--- config.mk ---
export PLATFORM = ihp-sg13g2
export DESIGN_NAME = sos_morse_tx
export DESIGN_NICKNAME = d
export VERILOG_FILES = /design/src/rtl/sos_morse_tx.sv
export SDC_FILE = /design/constraint.sdc
export NUM_CORES = 1
export LEC_CHECK = 0
export BUFFER_PORTS_ARGS = -buffer_cell sg13g2_buf_2
export CORE_AREA = 18 18 81 84
export CTS_CLUSTER_SIZE = 8
export DETAILED_ROUTE_END_ITERATION = 8
export DIE_AREA = 0 0 99 102
export GPL_TIMING_DRIVEN = 0
export HOLD_SLACK_MARGIN = 0.1
export PLACE_DENSITY = 0.55
export RECOVER_POWER = 25
export SYNTH_ARGS = -nofsm -noshare
export SYNTH_HDL_FRONTEND = slang
export SYNTH_SLANG_ARGS = --single-unit
--- constraint.sdc ---
create_clock -name clk -period 1.15 [get_ports clk]
set_input_delay 0.23 -clock clk [delete_from_list [all_inputs] [get_ports clk]]
set_output_delay 0.23 -clock clk [all_outputs]
set_load 0.03 [all_outputs]
--- src/rtl/sos_morse_tx.sv ---
// sos_morse_tx: emits one Morse "S O S" word on a single serial line per
// start pulse. Element timing is derived from UNIT_CYCLES clocks per unit.
// Optional build macro SOS_TX_REPEAT_EN adds the repeat_mode input and the
// WGAP word gap so the word can loop continuously.
//
// state  | meaning
// -------+------------------------------------------------------------
// IDLE   | waiting for start, line low
// MARK   | line high for a dot (1 unit) or dash (3 units)
// ESPACE | 1-unit gap between elements of one letter
// LGAP   | 3-unit gap between letters
// WGAP   | 7-unit gap between repeated words (SOS_TX_REPEAT_EN only)

module sos_morse_tx #(
  parameter int UNIT_CYCLES = 4
) (
  input  logic       clk,
  input  logic       rst,
  input  logic       start,
`ifdef SOS_TX_REPEAT_EN
  input  logic       repeat_mode,
`endif
  output logic       out,
  output logic       busy,
  output logic       done,
  output logic [1:0] letter_idx,
  output logic [2:0] current_state
);

`ifdef SOS_TX_REPEAT_EN
  // The word gap is 7 units, longer than any element, so the counter is sized for it.
  localparam int CW = $clog2(7 * UNIT_CYCLES) + 1;
`else
  localparam int CW = $clog2(3 * UNIT_CYCLES) + 1;
`endif

  localparam logic [CW-1:0] TC_UNIT = CW'(UNIT_CYCLES - 1);
  localparam logic [CW-1:0] TC_DASH = CW'(3 * UNIT_CYCLES - 1);
`ifdef SOS_TX_REPEAT_EN
  localparam logic [CW-1:0] TC_WORD = CW'(7 * UNIT_CYCLES - 1);
`endif

  typedef enum logic [2:0] {
    IDLE   = 3'd0,
    MARK   = 3'd1,
    ESPACE = 3'd2,
`ifdef SOS_TX_REPEAT_EN
    LGAP   = 3'd3,
    WGAP   = 3'd4
`else
    LGAP   = 3'd3
`endif
  } state_t;

  state_t          state;
  logic [CW-1:0]   unit_cnt;
  logic [1:0]      elem_cnt;
  logic [CW-1:0]   mark_tc;
`ifdef SOS_TX_REPEAT_EN
  logic            rep_armed;
`endif

  assign current_state = state;

  // The middle letter (O) is built from dashes; both S letters from dots.
  always_comb begin
    mark_tc = TC_UNIT;
    if (letter_idx == 2'd1) mark_tc = TC_DASH;
  end

  // Sequencer: all outputs are registered alongside the state.
  always_ff @(posedge clk) begin
    if (rst) begin
      state      <= IDLE;
      unit_cnt   <= '0;
      elem_cnt   <= '0;
      letter_idx <= '0;
      out        <= 1'b0;
      busy       <= 1'b0;
      done       <= 1'b0;
`ifdef SOS_TX_REPEAT_EN
      rep_armed  <= 1'b0;
`endif
    end else begin
      done <= 1'b0;
      case (state)
        IDLE: begin
          unit_cnt   <= '0;
          elem_cnt   <= '0;
          letter_idx <= '0;
          if (start) begin
            state <= MARK;
            out   <= 1'b1;
            busy  <= 1'b1;
`ifdef SOS_TX_REPEAT_EN
            rep_armed <= repeat_mode;
`endif
          end
        end

        MARK: begin
          if (unit_cnt == mark_tc) begin
            unit_cnt <= '0;
            out      <= 1'b0;
            if (elem_cnt != 2'd2) begin
              state <= ESPACE;
            end else if (letter_idx != 2'd2) begin
              state <= LGAP;
`ifdef SOS_TX_REPEAT_EN
            end else if (repeat_mode || rep_armed) begin
              // A word that started in repeat mode always gets its word gap;
              // the decision to stop is taken at the end of that gap.
              state    <= WGAP;
              elem_cnt <= '0;
`endif
            end else begin
              state      <= IDLE;
              busy       <= 1'b0;
              done       <= 1'b1;
              elem_cnt   <= '0;
              letter_idx <= '0;
            end
          end else begin
            unit_cnt <= unit_cnt + CW'(1);
          end
        end

        ESPACE: begin
          if (unit_cnt == TC_UNIT) begin
            unit_cnt <= '0;
            elem_cnt <= elem_cnt + 2'd1;
            state    <= MARK;
            out      <= 1'b1;
          end else begin
            unit_cnt <= unit_cnt + CW'(1);
          end
        end

        LGAP: begin
          if (unit_cnt == TC_DASH) begin
            unit_cnt   <= '0;
            elem_cnt   <= '0;
            letter_idx <= letter_idx + 2'd1;
            state      <= MARK;
            out        <= 1'b1;
          end else begin
            unit_cnt <= unit_cnt + CW'(1);
          end
        end

`ifdef SOS_TX_REPEAT_EN
        WGAP: begin
          if (unit_cnt == TC_WORD) begin
            unit_cnt   <= '0;
            elem_cnt   <= '0;
            letter_idx <= '0;
            if (repeat_mode) begin
              state     <= MARK;
              out       <= 1'b1;
              rep_armed <= 1'b1;
            end else begin
              state     <= IDLE;
              busy      <= 1'b0;
              done      <= 1'b1;
              rep_armed <= 1'b0;
            end
          end else begin
            unit_cnt <= unit_cnt + CW'(1);
          end
        end
`endif

        default: begin
          state      <= IDLE;
          unit_cnt   <= '0;
          elem_cnt   <= '0;
          letter_idx <= '0;
          out        <= 1'b0;
          busy       <= 1'b0;
        end
      endcase
    end
  end

endmodule
# Word level (Yosys, flattened, before mapping)

Index checks and enable logic that the tools add are counted.

Register bits: 15
Bits in latches: 0
Memory bits (writable): 0
Memory bits (read-only): 0
Input port bits: 3
Word-level logic and storage cells: 66
Memories kept: 0

$add $sub $neg: 3
Multiply operators: 0
Divide/modulo/power cells: 0
$lt $le $gt $ge: 0
Eq/ne operators: 15
Shifts and indexed selects: 0
Mux-type cells: 30
Bitwise gates (word level): 4
Reductions and logical operators: 7

Operators with widths:

| cell                                                                  | count |
|---|---|
| 2-bit two-way mux                                                     | 8 |
| 2-bit inequality test, second input constant                          | 8 |
| 5-bit two-way mux                                                     | 3 |
| 5-bit one-hot mux with 3 select lines                                 | 1 |
| 5-bit AND reduction                                                   | 3 |
| 3-bit two-way mux                                                     | 4 |
| 2-bit one-hot mux with 3 select lines                                 | 2 |
| 3-bit one-hot mux with 4 select lines                                 | 1 |
| 1-bit two-way mux                                                     | 8 |
| 3-bit by 2-bit equality test with 1-bit output, second input constant | 2 |
| 5-bit by 1-bit adder with 5-bit output, second input constant         | 1 |
| 5-bit by 2-bit equality test with 1-bit output, second input constant | 1 |
| 5-bit by 4-bit equality test with 1-bit output, second input constant | 1 |
| 5-bit equality test                                                   | 1 |
| 2-bit by 1-bit adder with 2-bit output, second input constant         | 2 |
| 4-bit two-way mux                                                     | 1 |
| 1-bit NOT                                                             | 4 |
| 1-bit one-hot mux with 4 select lines                                 | 1 |
| 4-bit AND reduction                                                   | 1 |
| 4-bit OR reduction                                                    | 1 |
| 3-bit by 1-bit equality test with 1-bit output, second input constant | 1 |
| 3-bit logical NOT                                                     | 1 |
| 1-bit one-hot mux with 3 select lines                                 | 1 |
| 2-bit by 1-bit equality test with 1-bit output, second input constant | 1 |
| 2-bit OR reduction                                                    | 1 |

# Depth between registers and ports, before layout

Word-level depth: 5
Depth in mapped cells: 6
Gate-level depth less buffers: 5

# Least setup slack after synthesis

No wires, ideal clock.

Path kind: register to register
Start point: register letter_idx[0]
End point: register state[1], in the netlist current_state[1]
Data arrival time: 0.951 ns
Required time: 1.027 ns
Path slack: 0.076 ns
Stages on the path, launching flop included: 6
Buffers on the path: 0
Clock period less this slack: 1.074 ns
Path through: dfrbpq_1 > nor2b_2 > mux2_1 > a21oi_2 > mux2_1 > nor2_1

Word-level cells in the longest chain between the ends: 5
Elaborated cells on any way between the ends: 10

RTL lines:

| element                                                                                       | line     | RTL |
|---|---|---|
| start, declared                                                                               | 26       | `output logic [1:0] letter_idx,` |
| start signal, assigned                                                                        | 143      | `letter_idx <= letter_idx + 2'd1;` |
| 2-bit by 1-bit equality test with 1-bit output or 2-bit inequality test (tied branches)       | 68, 107  |  |
| 4-bit two-way mux or 2-bit two-way mux (tied branches)                                        | 68, 107  |  |
| 5-bit equality test or 2-bit two-way mux (tied branches)                                      | 102, 105 |  |
| 2-bit inequality test (no source line) or 3-bit two-way mux (tied branches)                   | -        |  |
| 4-bit AND reduction (no source line) or 3-bit one-hot mux with 4 select lines (tied branches) | -        |  |
| end signal, assigned                                                                          | 74       | `state <= IDLE;` |
| end signal, assigned                                                                          | 106      | `state <= ESPACE;` |
| end signal, assigned                                                                          | 108      | `state <= LGAP;` |
| end, declared                                                                                 | 55       | `state_t state;` |

Several ways; a longest one is shown, not always the timed one. The select of a mux whose other input is x is not followed.
A chain may end at the register's enable or synchronous reset.

# Worst setup path after layout

Start point: register unit_cnt[3]
End point: register state[1], in the netlist current_state[1]

Word-level cells in the longest chain between the ends: 3
Elaborated cells on any way between the ends: 7

RTL lines:

| element                                                                      | line | RTL |
|---|---|---|
| start, declared                                                              | 56   | `logic [CW-1:0] unit_cnt;` |
| start signal, assigned                                                       | 124  | `unit_cnt <= unit_cnt + CW'(1);` |
| start signal, assigned                                                       | 135  | `unit_cnt <= unit_cnt + CW'(1);` |
| start signal, assigned                                                       | 147  | `unit_cnt <= unit_cnt + CW'(1);` |
| 5-bit by 4-bit equality test with 1-bit output, or another cell as far along | 140  | `if (unit_cnt == TC_DASH) begin` |
| 2-bit inequality test (no source line)                                       | -    |  |
| 4-bit AND reduction (no source line) (*)                                     | -    |  |
| end signal, assigned                                                         | 132  | `state <= MARK;` |
| end signal, assigned                                                         | 144  | `state <= MARK;` |
| end signal, assigned                                                         | 174  | `state <= IDLE;` |

Mark *: on every way between the ends. The rest lies on a longest branch, timed or not.

==> flow_summary.ini <==
[clocking]
cts-root-buf = buf_2
holdBufCountCts = 0
htreeDepth = 1
clk_pin_slew_ns = 0.07
clock_path_buffers = 2
numCtsBuffers = 3
cts_tree = built
insertion_delay_ns = 0.17
cts.sinks = 14

[synthesis]
synth_comb_area_leader = simple AND/OR/NAND/NOR gates
synth_compound_area_share_pct = 11.97
netlist_area_sq_um = 1531
ys_top_cells_by_area = dfrbpq_1 (45%), a21oi_1 (4.7%), or3_1 (4.1%)
ys_warn_count = 1
yosys_most_used_dff = dfrbpq_1
syn_inst = 96
synth_mux_area_share_pct = 2.370
yosysTopAreaCellShare_pct = 44.79
synth-xor-area-share_pct = 5.687
yosysTopAreaCell = dfrbpq_1
syn_area_per_cell_sq_um = 15.95
yosysSeqAreaShare_pct = 44.79
synthTopCellsByCount = dfrbpq_1 (14), a21oi_1 (8), nor2_1 (7)
synthMostInstantiatedCell = dfrbpq_1
synth_cell_types = 31
synth_simple_gate_area_share_pct = 27.96
ys_seq_elements = 14

[setup_path]
worst-path-stages = 7
cp_num_buf_inv = 2
path_class = reg -> reg
path_common_cell = mux2_1
cpLargestDelayFamily = multiplexers
cp-end-kind = flop
critPathMaxFanout = 8
cp-start-kind = flop
slowest_stage = dfrbpq_1
critPathRequiredTime_ns = 1.20
critPathArrivalTime_ns = 1.13
path_cells = buf_8 -> buf_4 -> or2_1 -> mux2_1 -> a21oi_2 -> mux2_1 -> nor2_1
rr_worst_depth = 7
cpPeakStageDelay_ns = 0.20

[floorplan]
rows = 17
n_tap_cell = 0
die_w_microns = 99
io-pin-count = 11
initial_core_util_pct = 38.19
dieArea_sq_um = 10100
die_y_microns = 102
core_area_sq_um = 4010

[detailed_routing]
drt_iter0_drc = 42
drt-vias-per-instance = 5.453
routedWlPerCell_microns = 18.97
drtPass1Iterations = 4
antenna_left = 0
drc = 0
vias = 698
wl_microns = 2428

[finish]
syn2layout_area_growth_pct = 16.82
layout-drive-gt1-share_pct = 15.63
final_nets = 133
antenna_cells = 0
final_cells = 128
fillCellCount = 256

[pwr]
combPwrFrac_pct = 6.6
p_int_uw = 734.2
powerDensity_nw_per_um2 = 485.4
seqPwrFrac_pct = 77.0
p_leak_nw = 142.7
p_total_uw = 868.4
p_sw_share_pct = 15.44
switching_power_uw = 134.1
peakVddDrop_uv = 5496
p_clk_share_pct = 16.4

[timing]
report.final.slew_viol_count = 0
finalSetupViolations = 0
worst_slew_pin_slew_ns = 0.2109
hold_viol = 0
max_freq_mhz = 930.3
finalCriticalPeriod_ns = 1.075
skew_ns = 0.003084
rsz0062_at_grt = no
slew_headroom_pct = 91.59
setup_tns_ns = 0
timing.hold.ws_ns = 0.2973
min_period_over_period_pct = 93.47
fanout_violations = 0

[hold_path]
hold_depth = 3
hp-class = in -> reg

[placement]
place_hpwl_microns = 1934
placed_cells = 122
portBuffers = 9
gp_congestion = 0.4824

[run]
drv_cap = 0

[global_routing]
grt_pass1_vias = 710
grt_max_degree = 9
grt_pass1_wl_microns = 4024
antenna_found_initial = 0
grt_overflow = 0
grt_use_total_pct = 3.609

[status]
outcome = completed
## worst min-delay path, cell delays in order
cell and delay (ns):
buf_2 0.06, buf_1 0.10, nor3_2 0.05
## cell families (layout without fill, tap and decap cells)
logic type	after synthesis	in the layout
other	2	15
AOI/OAI and AO/OA	18	18
xor gates and xnor gates	6	6
DFF	14	14
and+or+nand+nor	43	43
muxes	2	2
buffers and inverters	11	30
## power groups by stage
stage | logic, mW | clock network, mW | registers, mW
CTS | 0.0591 | 0.155 | 0.667
global placement | 0.0535 | 0 | 0.685
floorplan | 0.0304 | 0 | 0.692
global route | 0.0650 | 0.173 | 0.665
finish | 0.0575 | 0.142 | 0.669
detailed placement | 0.0586 | 0 | 0.682
## layout make-up
class	count	area, sq um	share of cell area, %
Multi-Input combinational cell	69	734.8	41.08
Sequential cell	14	687.7	38.44
Tie cell	15	108.9	6.085
Buffer	6	68.95	3.854
Inverter	5	27.22	1.521
Timing Repair Buffer	16	134.3	7.505
Clock buffer	3	27.22	1.521
## path summary, 6_finish.rpt
path	startpoint	to	slack, ns
setup / recovery	unit_cnt[3]	current_state[1]	0.08
hold reg to reg	unit_cnt[0]	unit_cnt[0]	0.34
hold / removal	rst	letter_idx[1]	0.30
setup reg to reg	unit_cnt[3]	current_state[1]	0.08
## layer usage
metal | GRT usage, % | vias to the layer above | routed length [microns]
Metal4 | 0 | 0 | 39
Metal3 | 6.057 | 10 | 1095
Metal5 | 0 | - | 0
Metal2 | 8.604 | 296 | 1293
Metal1 | - | 392 | -
## sequential cells by signal (all words and copies together), names as in the netlist
register       cells
current_state      2
unit_cnt           5
elem_cnt           2
done               1
busy               1
letter_idx         2
out                1
## layout by cell type, fill, tap and decap left out, types with 4 or more instances in the layout
cell type	count
tiehi	14
dfrbpq_1	13
buf_1	12
buf_2	10
a21oi_1	8
nor2_1	7
o21ai_1	6
nand2b_1	5
or3_1	5
nor4_1	5
inv_1	5
nand2_1	5
xor2_1	4
## timing repair
action                                  in CTS  in global routing
setup buffers                                3                  0
endpoints found under the hold margin        0                  0
endpoints found under the setup margin       2                  7
pin swaps                                    2                  1
resized for setup                            1                  3
cloned                                       0                  0
## per-stage QoR
| step | setup slack, ns | area (sq um) | utilization, % |
|---|---|---|---|
| finish | 0.07513 | 1789 | 44.62 |
| CTS | 0.01615 | 1787 | 44.57 |
| floorplan | 0.07601 | 1626 | - |
| global placement | 0.06504 | 1707 | 42.58 |
| global route | 0.01461 | 1789 | 44.62 |
| detailed placement | -0.04229 | 1736 | 43.30 |
Note: power is estimated with default switching activity, not from simulation.
